<file path="src/rtl/medidor_periodo_128hz_if.sv">
// rtl/medidor_periodo_128hz_if.sv - measured-signal and result bundle for the period meter
//
// Purpose: groups the slow input wave and the measurement results of
// medidor_periodo_128hz into one bundle.
// Ports (signals):
//    sig_in        asynchronous slow square wave to be measured
//    period        last measured period in clk cycles (CNT_W bits)
//    period_valid  one-cycle pulse when period is updated
//    in_range      period within EXPECTED +/- TOL
//    timeout       level, no edge seen for MAX_PERIOD cycles
//    locked        periods are being reported
// Modports: master = the meter (drives results), slave = the consumer.
interface medidor_periodo_128hz_if #(
   parameter int CNT_W = 20
);
   logic             sig_in;
   logic [CNT_W-1:0] period;
   logic             period_valid;
   logic             in_range;
   logic             timeout;
   logic             locked;

   modport master (
      input  sig_in,
      output period, period_valid, in_range, timeout, locked
   );

   modport slave (
      output sig_in,
      input  period, period_valid, in_range, timeout, locked
   );
endinterface

</file>
<file path="src/rtl/medidor_periodo_128hz.sv">
// rtl/medidor_periodo_128hz.sv - period meter for the divided 128 Hz timing tick
//
// Purpose: synchronises a slow square wave, detects its rising edges, counts
// clk cycles between consecutive edges, flags tolerance and loss of signal.
// Ports:
//    clk    system clock (50 MHz), single clock domain
//    reset  synchronous, active-low
//    bus    medidor_periodo_128hz_if.master: sig_in in; period, period_valid,
//           in_range, timeout, locked out
module medidor_periodo_128hz #(
   parameter int CNT_W      = 20,
   parameter int EXPECTED   = 390625,
   parameter int TOL        = 64,
   parameter int MAX_PERIOD = 1048575
) (
   input  logic                    clk,
   input  logic                    reset,
   medidor_periodo_128hz_if.master bus
);

   typedef enum logic [1:0] {
      IDLE    = 2'd0,
      ARM     = 2'd1,
      MEASURE = 2'd2
   } state_t;

   localparam logic        [CNT_W-1:0] MAX_C = CNT_W'(MAX_PERIOD);
   localparam logic signed [CNT_W:0]   EXP_S = (CNT_W+1)'(EXPECTED);
   localparam logic signed [CNT_W:0]   TOL_S = (CNT_W+1)'(TOL);

   state_t           state;
   state_t           state_nx;
   logic             s1, s2, s3;
   logic             edge_det;
   logic [CNT_W-1:0] cnt;
   logic [CNT_W-1:0] period_q;
   logic             valid_q;
   logic             in_range_q;
   logic             timeout_q;
   logic             at_max;
   logic signed [CNT_W:0] diff;
   logic             cnt_ok;

   // Two-flop synchroniser plus history flop; sig_in is used nowhere else.
   always_ff @(posedge clk) begin
      if (!reset) begin
         s1 <= 1'b0;
         s2 <= 1'b0;
         s3 <= 1'b0;
      end else begin
         s1 <= bus.sig_in;
         s2 <= s1;
         s3 <= s2;
      end
   end

   assign edge_det = s2 & ~s3;
   assign at_max   = (cnt == MAX_C);

   // One extra bit so cnt - EXPECTED cannot overflow for any CNT_W-bit count.
   assign diff   = $signed({1'b0, cnt}) - EXP_S;
   assign cnt_ok = (diff <= TOL_S) && (diff >= -TOL_S);

   // State register
   always_ff @(posedge clk) begin
      if (!reset) begin
         state <= IDLE;
      end else begin
         state <= state_nx;
      end
   end

   // Next-state logic; an edge in the same cycle as the count limit wins.
   always_comb begin
      state_nx = state;
      case (state)
         IDLE: begin
            if (edge_det) state_nx = ARM;
         end
         ARM, MEASURE: begin
            if (edge_det)    state_nx = MEASURE;
            else if (at_max) state_nx = IDLE;
         end
         default: state_nx = IDLE;
      endcase
   end

   // Output logic
   always_comb begin
      bus.locked = (state == MEASURE);
   end

   // Counter and registered results
   always_ff @(posedge clk) begin
      if (!reset) begin
         cnt        <= '0;
         period_q   <= '0;
         valid_q    <= 1'b0;
         in_range_q <= 1'b0;
         timeout_q  <= 1'b0;
      end else begin
         valid_q <= 1'b0;
         case (state)
            IDLE: begin
               // cnt is already 0 here; timeout keeps its value until a real period
               if (edge_det) cnt <= CNT_W'(1);
            end
            default: begin
               if (edge_det) begin
                  period_q   <= cnt;
                  in_range_q <= cnt_ok;
                  valid_q    <= 1'b1;
                  timeout_q  <= 1'b0;
                  cnt        <= CNT_W'(1);
               end else if (at_max) begin
                  timeout_q  <= 1'b1;
                  in_range_q <= 1'b0;
                  cnt        <= '0;
               end else begin
                  cnt <= cnt + 1'b1;
               end
            end
         endcase
      end
   end

   assign bus.period       = period_q;
   assign bus.period_valid = valid_q;
   assign bus.in_range     = in_range_q;
   assign bus.timeout      = timeout_q;

endmodule

</file>
<file path="src/flat_wrapper.sv">
// flat-port wrapper written by rule: the top's interface ports become plain ports
module medidor_periodo_128hz_flat 
#(
   parameter int CNT_W      = 20,
   parameter int EXPECTED   = 390625,
   parameter int TOL        = 64,
   parameter int MAX_PERIOD = 1048575
)
  (clk, reset, bus_sig_in, bus_period, bus_period_valid, bus_in_range, bus_timeout, bus_locked);
  medidor_periodo_128hz_if #(.CNT_W(CNT_W)) bus_i ();
  input  logic clk;
  input  logic reset;
  input wire logic [$bits(bus_i.sig_in)-1:0] bus_sig_in;
  output wire logic [$bits(bus_i.period)-1:0] bus_period;
  output wire logic [$bits(bus_i.period_valid)-1:0] bus_period_valid;
  output wire logic [$bits(bus_i.in_range)-1:0] bus_in_range;
  output wire logic [$bits(bus_i.timeout)-1:0] bus_timeout;
  output wire logic [$bits(bus_i.locked)-1:0] bus_locked;
  assign bus_i.sig_in = bus_sig_in;
  assign bus_period = bus_i.period;
  assign bus_period_valid = bus_i.period_valid;
  assign bus_in_range = bus_i.in_range;
  assign bus_timeout = bus_i.timeout;
  assign bus_locked = bus_i.locked;
  medidor_periodo_128hz #(.CNT_W(CNT_W), .EXPECTED(EXPECTED), .TOL(TOL), .MAX_PERIOD(MAX_PERIOD)) u_core (.clk(clk), .reset(reset), .bus(bus_i));
endmodule
</file>
<file path="config.mk">
export PLATFORM = asap7
export DESIGN_NAME = medidor_periodo_128hz_flat
export DESIGN_NICKNAME = d
export VERILOG_FILES = /design/src/rtl/medidor_periodo_128hz_if.sv /design/src/rtl/medidor_periodo_128hz.sv /design/src/flat_wrapper.sv
export SDC_FILE = /design/constraint.sdc
export NUM_CORES = 1
export LEC_CHECK = 0
export BUFFER_PORTS_ARGS = -buffer_cell BUFx2_ASAP7_75t_R
export CAP_MARGIN = 20
export CORE_AREA = 2 2 13.9 14.1
export CORNER = BC
export CTS_BUF_LIST = BUFx4_ASAP7_75t_R BUFx8_ASAP7_75t_R BUFx16f_ASAP7_75t_R
export CTS_CLUSTER_DIAMETER = 10
export DETAILED_ROUTE_END_ITERATION = 7
export DIE_AREA = 0 0 15.9 16.1
export PLACE_DENSITY_LB_ADDON = 0.08
export SYNTH_ARGS = -nofsm -noshare
export SYNTH_HDL_FRONTEND = slang
export SYNTH_SLANG_ARGS = --single-unit
</file>
<file path="constraint.sdc">
# times in ps, capacitances in fF
create_clock -name clk -period 259 [get_ports clk]
set_clock_uncertainty 20 [all_clocks]
set_input_delay 51.8 -clock clk [delete_from_list [all_inputs] [get_ports clk]]
set_output_delay 51.8 -clock clk [all_outputs]
set_load 2 [all_outputs]
</file>
Word-level counts from Yosys, hierarchy flattened
Cells that the tools add are included.
{ "totals": {"register_bits": 48, "inputBits": 3, "output_inout_bits": 24} }
{ "op_classes": {"n_addsub": 2, "n_lt_le_gt_ge": 2, "eq_ne": 5, "muxes": 13, "bitwise": 4, "reduce_logical": 8} }
{ "op_table": {"columns": ["op", "count"], "rows": [
  ["$mux W20", 4],
  ["$ge A21 B7 Y1 const B", 1],
  ["$le A21 B8 Y1 const B", 1],
  ["$sub A20 B19 Y21 const B", 1],
  ["$add A20 B1 Y20 const B", 1],
  ["$eq A20 B20 Y1 const B", 1],
  ["$mux W2", 3],
  ["$reduce_and A2 Y1", 3],
  ["$mux W1", 5],
  ["$pmux W2 S2", 1],
  ["$reduce_or A2 Y1", 2],
  ["$ne A3 B1 Y1 const B", 1],
  ["$not A1 Y1", 3],
  ["$eq A2 B1 Y1 const B", 1],
  ["$eq A2 B2 Y1 const B", 1],
  ["$logic_not A2 Y1", 1],
  ["$ne A2 B1 Y1 const B", 1],
  ["$reduce_bool A2 Y1", 1],
  ["$and A1 B1 Y1", 1],
  ["$logic_and A1 B1 Y1", 1]
]} }

Depth between registers and ports, before layout
Gate-level depths: netlist of run 1.
{ "depth": {"word_depth": 4, "mapped_depth": 9, "ltp_nobuf": 6} }

Least setup slack after synthesis of run 1
Ideal clock, no wire load.
{ "synth_path": {"kind": "register -> register", "start": "register u_core.cnt[7]", "end": "register u_core.cnt[8]", "setup_time_ps": 10.1, "t_arrival_ps": 244.1, "path_slack_ps": -15.2, "stages_incl_launch_ff": 9, "n_path_buf": 2, "synth_period_minus_slack_ps": 274.2, "cell_sequence": "DFFHQNx1 > BUFx6f > OR4x2 > OR5x1 > OR5x1 > BUFx3 > OR2x6 > AND3x2 > OA211x2"} }
{ "synth_between": {"elab_chain_len": 4} }
{ "synth_rtl": {"columns": ["element", "line", "rtl"], "rows": [
  ["start: declaration", "medidor_periodo_128hz.sv:35", "logic [CNT_W-1:0] cnt;"],
  ["start signal: assignment", "medidor_periodo_128hz.sv:120", "cnt <= cnt + 1'b1;"],
  ["$add A20 B1 Y20 / $eq A20 B20 Y1 (equally long branches)", "medidor_periodo_128hz.sv:120, medidor_periodo_128hz.sv:58", null],
  ["$mux W20 *", "medidor_periodo_128hz.sv:115", "end else if (at_max) begin"],
  ["$mux W20 *", "medidor_periodo_128hz.sv:109", "if (edge_det) begin"],
  ["$mux W20 *", "medidor_periodo_128hz.sv:103", "case (state)"]
]} }
Mark *: on every way between the ends. The rest lies on a longest branch, timed or not.
A chain may end at the register's enable or synchronous reset.

Final worst setup path of run 1
{ "layout_path": {"start": "register u_core.cnt[2]", "end": "register u_core.cnt[18]"} }
Same word-level chain as after synthesis.

==> results of run 1 <==
synthesized netlist by cell type:
master    instances  area share [%]
OR4x2             2            0.67
OA21x2           13             3.8
NAND2x1           8             2.0
BUFx2            15             3.2
OR3x1             7             1.8
OAI22x1          11             4.6
AOI22x1           1            0.42
OR2x4             1            0.34
BUFx6f            2            0.84
NAND3x1           1            0.46
AO21x1            5             1.3
AND3x1           12             3.0
OA211x2           3             1.0
OR2x2            13             3.3
INVx1            38             4.8
AND5x1            3             1.0
AND2x2            7             1.8
XOR2x2            1            0.46
AOI21x1           4             1.3
AO32x1            3             1.0
OR3x2             4             1.2
BUFx3             1            0.25
DFFHQNx1         48              40
OR4x1             4             1.2
AND3x2            1            0.29
XNOR2x2           8             3.7
AND2x4            5             2.1
AND4x1            3            0.88
NOR3x1            2            0.93
OR2x6             1            0.50
NOR2x1            5             1.3
BUFx4f            1            0.34
AO22x1            9             3.4
OAI21x1           8             2.7
AO221x2           1            0.46
AOI211x1          2             1.0
OR5x1             7             2.4
final cells by class:
type                       count  area, um2
clock buffer                   6      0.612
clock inverter                 2      0.131
fill                         671       99.1
inverter                      38       1.66
multi-input combinational    155       17.5
sequential                    48       14.0
tap                           88       2.57
timing repair buffer          59       4.87
cells in the final DEF (no fill, tap or decap), types with 9 or more instances in the layout:
cell type and count:
AO22x1 9, OR2x2 13, DFFHQNx1 48, BUFx2 28, OA21x2 13, INVx1 38
OAI22x1 11, AND3x1 12, BUFx3 29
cells by family after synthesis:
kind of cell / after synthesis
flops: 48
xor+xnor: 9
buf+inv: 57
simple gates: 86
compound gates: 60
power by group:
part | switching (mW) | total [mW] | internal, mW | leakage, nW
Sequential | 0.00145 | 0.281 | 0.280 | 7.91
Combinational | 0.0190 | 0.0333 | 0.0143 | 19.7
Clock | 0.0957 | 0.155 | 0.0590 | 0.538
layer usage:
layer	global-route usage, %	wire, um	up-vias
M1	-	-	985
M2	8.70	354	1317
M3	7.26	370	70
M4	1.67	46	18
M5	1.27	20	0
M6	0	0	0
M7	0	0	-
critical path: stages, from the launching register on:
cell      delay [ps]
DFFHQNx1          45
OR5x1             39
OR5x1             34
OR5x1             32
OR2x6             23
AND3x4            21
BUFx6f            17
AND2x4            14
flip-flops by register name, indices dropped and copies added, names as in the netlist:
| signal | flops |
|---|---|
| u_core.bus.period_valid | 1 |
| u_core.bus.timeout | 1 |
| u_core.bus.period | 20 |
| u_core.s3 | 1 |
| u_core.s2 | 1 |
| u_core.state | 2 |
| u_core.cnt | 20 |
| u_core.s1 | 1 |
| u_core.bus.in_range | 1 |
what timing repair did:
action                                  in CTS  in global routing
gates resized for setup                      0                  0
hold buffers                                 2                  0
endpoints found under the setup margin       0                  0
hold endpoints to repair                     2                  0
final timing paths:
kind	slack, ps	endpoint
worst min-delay path	9	u_core.s1
worst max register to register	11	u_core.cnt[18]
worst min register to register	13	u_core.s2
worst max-delay path	11	u_core.cnt[18]
==> flow_summary.yaml, run 1 <==
final_layout:
  fin_nets: 310
  antenna_cells: 0
  area_growth_syn_to_layout_pct: 19.3
  drive_gt1_share_pct: 41.2
  fin_cells: 396
  stdcell_area_um2: 41.4
  final_util_pct: 29.4
critical_path:
  startpoint: "u_core.cnt[2]"
  arrival_ps: 272
  r2r-start: "u_core.cnt[2]"
  r2r_cells: 7
  path_max_fanout: 7
  cp-start-kind: "flip-flop"
  critPathKind: "flip-flop to flip-flop"
  cp-end-kind: "flip-flop"
  critPathRequiredTime_ps: 283
global_route:
  grt_pass1_wl_um: 1220
  grt_pass1_vias: 2289
  grt_overflow: 0
  grtUsageTotal_pct: 3.87
  grt_start_max_net_pins: 15
sta:
  slew_violations: 0
  worst_pin_slew_ps: 56.5
  hold_viol_final: 0
  fin_crit_ps: 248
  setup-tns-final_ps: 0
  setup_violations: 0
  slew_headroom_pct: 82.3
  fmax_mhz: 4030
  setup_ws_ps: 11.0
  timing.hold.ws_ps: 8.51
  layout_worst_path_cycle_share_pct: 95.8
  rsz0062_at_grt: "no"
clocking:
  cts_setup_buffers: 0
  insertion_delay_ps: 45
  cts_buffers: 5
  cts_sinks: 48
  cts_root_buf: "BUFx4"
  path_clk_slew_ps: 20
  cts_max_path_buffers: 2
  htree_num_levels: 2
  cts_tree: "done"
logic_synthesis:
  yosysWarnings: 1
  syn_inst: 260
  synth_fa_ha_area_share_pct: 0
  syn_area_um2: 34.7
  yosys.area_share.simple_pct: 25.0
  avgSynthCellArea_um2: 0.133
  synth_comb_area_leader: "simple AND/OR/NAND/NOR gates"
  seq_area_frac_synth_pct: 40.4
  syn_nets: 263
  ys_seq_elements: 48
  synth_compound_area_share_pct: 21.1
  synth_xor_area_share_pct: 4.16
  synth.distinct_cells: 37
place:
  io_buffers: 26
  place_ws_ps: 11.1
  placed_cells: 386
  gp_congestion: 0.525
  dpl_cell_area_um2: 40.5
  dp_hpwl_um: 625
run_status:
  status: "complete, no violations"
floorplanning:
  ioPinCount: 27
  die_h_um: 16.1
  dieArea_um2: 256
  start_util_pct: 24.7
  die_w_um: 15.9
  core_area_um2: 140
  rows: 44
route:
  vias: 2390
  wl_per_cell_um: 2.00
  drt_first_pass_iters: 3
  drc: 0
  ant_nets: 0
  drt_iter0_drc: 45
  routed_wl_um: 791
  vias_per_cell: 6.04
power:
  ir_drop_v: 0.00274
  p_leak_nw: 28.2
  powerDensity_nw_per_um2: 11300
  total_power_mw: 0.469
run:
  maxCapViolations: 0
worst_hold_path:
  hold_path.startpoint: "bus_sig_in"
  hold_class: "input port to flip-flop"
  whs_path_depth: 3
(Power assumes the default switching activity.)
==> run 2, diff against run 1 <==
--- a/config.mk
+++ b/config.mk
@@ -7,13 +7,14 @@
 export LEC_CHECK = 0
 export BUFFER_PORTS_ARGS = -buffer_cell BUFx2_ASAP7_75t_R
 export CAP_MARGIN = 20
-export CORE_AREA = 2 2 13.9 14.1
+export CORE_AREA = 2 2 11.5 11.7
 export CORNER = BC
 export CTS_BUF_LIST = BUFx4_ASAP7_75t_R BUFx8_ASAP7_75t_R BUFx16f_ASAP7_75t_R
 export CTS_CLUSTER_DIAMETER = 10
 export DETAILED_ROUTE_END_ITERATION = 7
-export DIE_AREA = 0 0 15.9 16.1
+export DIE_AREA = 0 0 13.5 13.7
 export PLACE_DENSITY_LB_ADDON = 0.08
+export REMOVE_ABC_BUFFERS = 1
 export SYNTH_ARGS = -nofsm -noshare
 export SYNTH_HDL_FRONTEND = slang
 export SYNTH_SLANG_ARGS = --single-unit
==> constraint.sdc (replaced) <==
# times in ps, capacitances in fF
create_clock -name clk -period 259 [get_ports clk]
set_clock_uncertainty 20 [all_clocks]
set_input_delay 51.8 -clock clk [delete_from_list [all_inputs] [get_ports clk]]
set_output_delay 51.8 -clock clk [all_outputs]
set_load 0.5 [all_outputs]
==> run 2 against run 1 <==
- combinational power down 2%
- setup slack worse by 2.4 ps
- critical path type unchanged
- clock power down 6%
- wire length down 13%
- sequential cell count unchanged
- largest cell class unchanged
- die area down 28%
- global-route usage up 0.74 points
- sequential power about the same
- final cell count down 5.6%
- sequential share of layout area up 0.86 points
- count of clock-buffer cells in the layout down 1
==> flow_summary.yaml, run 2 (synthesis gave the netlist of run 1 again) <==
clocking:
  insertion_delay_ps: 44
  cts_buffers: 5
  ctsResizeCount: 0
  htree_num_levels: 2
  cts_sinks: 48
  cts_max_path_buffers: 2
  cts_tree: "done"
  path_clk_slew_ps: 20
  cts_setup_buffers: 0
  cts_root_buf: "BUFx4"
global_route:
  grt_start_max_net_pins: 15
  grt_pass1_vias: 2186
  grt_overflow: 0
  grtUsageTotal_pct: 4.61
  grt_pass1_wl_um: 1100
sta:
  setup_violations: 0
  layout_worst_path_cycle_share_pct: 96.7
  slew_headroom_pct: 82.9
  fmax_mhz: 3990
  slew_violations: 0
  fin_crit_ps: 250
  rsz0062_at_grt: "no"
  timing.hold.ws_ps: 3.10
  setup-tns-final_ps: 0
  worst_pin_slew_ps: 54.6
  hold_viol_final: 0
floorplanning:
  start_util_pct: 39.0
  rows: 35
  ioPinCount: 27
  core_area_um2: 88.8
  die_h_um: 13.7
  die_w_um: 13.5
  dieArea_um2: 185
final_layout:
  final_cell_mix: "48 x DFFHQNx1, 38 x INVx1, 28 x BUFx3, 27 x BUFx2"
  fin_cells: 374
  final_util_pct: 45.4
  antenna_cells: 0
  layout_commonest_cell: "DFFHQNx1"
  area_growth_syn_to_layout_pct: 16.4
  drive_gt1_share_pct: 40.5
  fin_nets: 307
critical_path:
  r2r-end: "u_core.cnt[3]"
  cp-start-kind: "flip-flop"
  path_max_fanout: 9
  critPathRequiredTime_ps: 283
  r2r_cells: 7
  r2r_slack_ps: 9
  critPathKind: "flip-flop to flip-flop"
  startpoint: "u_core.cnt[5]"
  cp-end-kind: "flip-flop"
  crit_end: "u_core.cnt[3]"
  r2r-start: "u_core.cnt[5]"
  arrival_ps: 275
route:
  drc: 0
  drt-m2-wl_um: 309
  routed_wl_um: 691
  m3_length_um: 319
  ant_nets: 0
  drt_first_pass_iters: 2
  dr_wl_m4_um: 49
  vias: 2380
  vias_per_cell: 6.36
  wl_per_cell_um: 1.85
  drt_iter0_drc: 32
power:
  pwr-share-comb_pct: 7.1
  p_leak_nw: 27.5
  p_sw_share_pct: 25.0
  total_power_mw: 0.459
  power_switching_mw: 0.114
  powerDensity_nw_per_um2: 11400
  power.internal_mw: 0.344
  clkPwrFrac_pct: 31.7
  ir_drop_v: 0.00299
  seqPwrFrac_pct: 61.3
place:
  gp_congestion: 0.564
  placed_cells: 366
  dp_hpwl_um: 543
  io_buffers: 26
worst_hold_path:
  hold_path.startpoint: "reset"
  hold_class: "input port to flip-flop"
run_status:
  status: "complete, no violations"
run:
  maxCapViolations: 0
## run 2: cell types whose count changed in the layout (fill, tap and decap cells not counted)
| cell | before | now |
|---|---|---|
| AND3x2 | 0 | 1 |
| AND3x4 | 1 | 0 |
| BUFx2 | 28 | 27 |
| BUFx3 | 29 | 28 |
| BUFx4 | 6 | 5 |
| BUFx6f | 2 | 1 |
| INVx2 | 1 | 0 |
| INVx3 | 1 | 2 |
## run 2: stage by stage
step / setup slack (ps) / cell area (um2)
floorplan: -41.5 / 33.1
global placement: 11.3 / 39.6
detailed placement: 9.09 / 39.6
CTS: 9.88 / 40.3
global route: 3.73 / 40.3
finish: 8.57 / 40.3
## run 2: power groups by stage
stage | registers (mW) | logic (mW) | clock network (mW)
2_1_floorplan | 0.294 | 0.0213 | 0
3_3_place_gp | 0.293 | 0.0323 | 0
3_5_place_dp | 0.293 | 0.0323 | 0
4_1_cts | 0.281 | 0.0326 | 0.147
5_1_grt | 0.281 | 0.0341 | 0.156
6_report | 0.281 | 0.0325 | 0.145
## run 2: final cells by class
class | count | area [um2]
clock buffers | 5 | 0.510
well taps | 70 | 2.04
inverters | 38 | 1.66
fillers | 466 | 48.4
flip-flops and latches | 48 | 14.0
repair buffers | 56 | 4.56
multi-input cells | 155 | 17.4
clock inverters | 2 | 0.146
## run 2: critical path, stage by stage (launching register included)
cell and delay (ps):
DFFHQNx1 45, OR4x2 33, OR5x1 39, OR5x1 40, OR2x6 22, AND3x2 19
BUFx6f 17, AND2x4 15
## run 2: per-layer routing
| metal | up-vias | GRT usage [%] | part of all wire (%) |
|---|---|---|---|
| M7 | - | 0 | 0 |
| M6 | 0 | 0 | 0 |
| M5 | 0 | 1.13 | 2.0 |
| M4 | 20 | 1.74 | 7.1 |
| M3 | 97 | 8.81 | 46 |
| M2 | 1285 | 10.7 | 45 |
| M1 | 978 | - | - |
## run 2: what timing repair did
item	4_1_cts	5_1_grt
setup endpoints to repair	0	0
hold endpoints to repair	1	0
hold buffers	1	0
## run 2: how the worst min path moves through the flow
stage,end,cells after the start
after floorplan,u_core.s2,1
after global placement,u_core.s2,1
after global routing,u_core.s2,3
after detailed placement,u_core.s2,1
after CTS,u_core.s2,3
final,u_core.s2,3
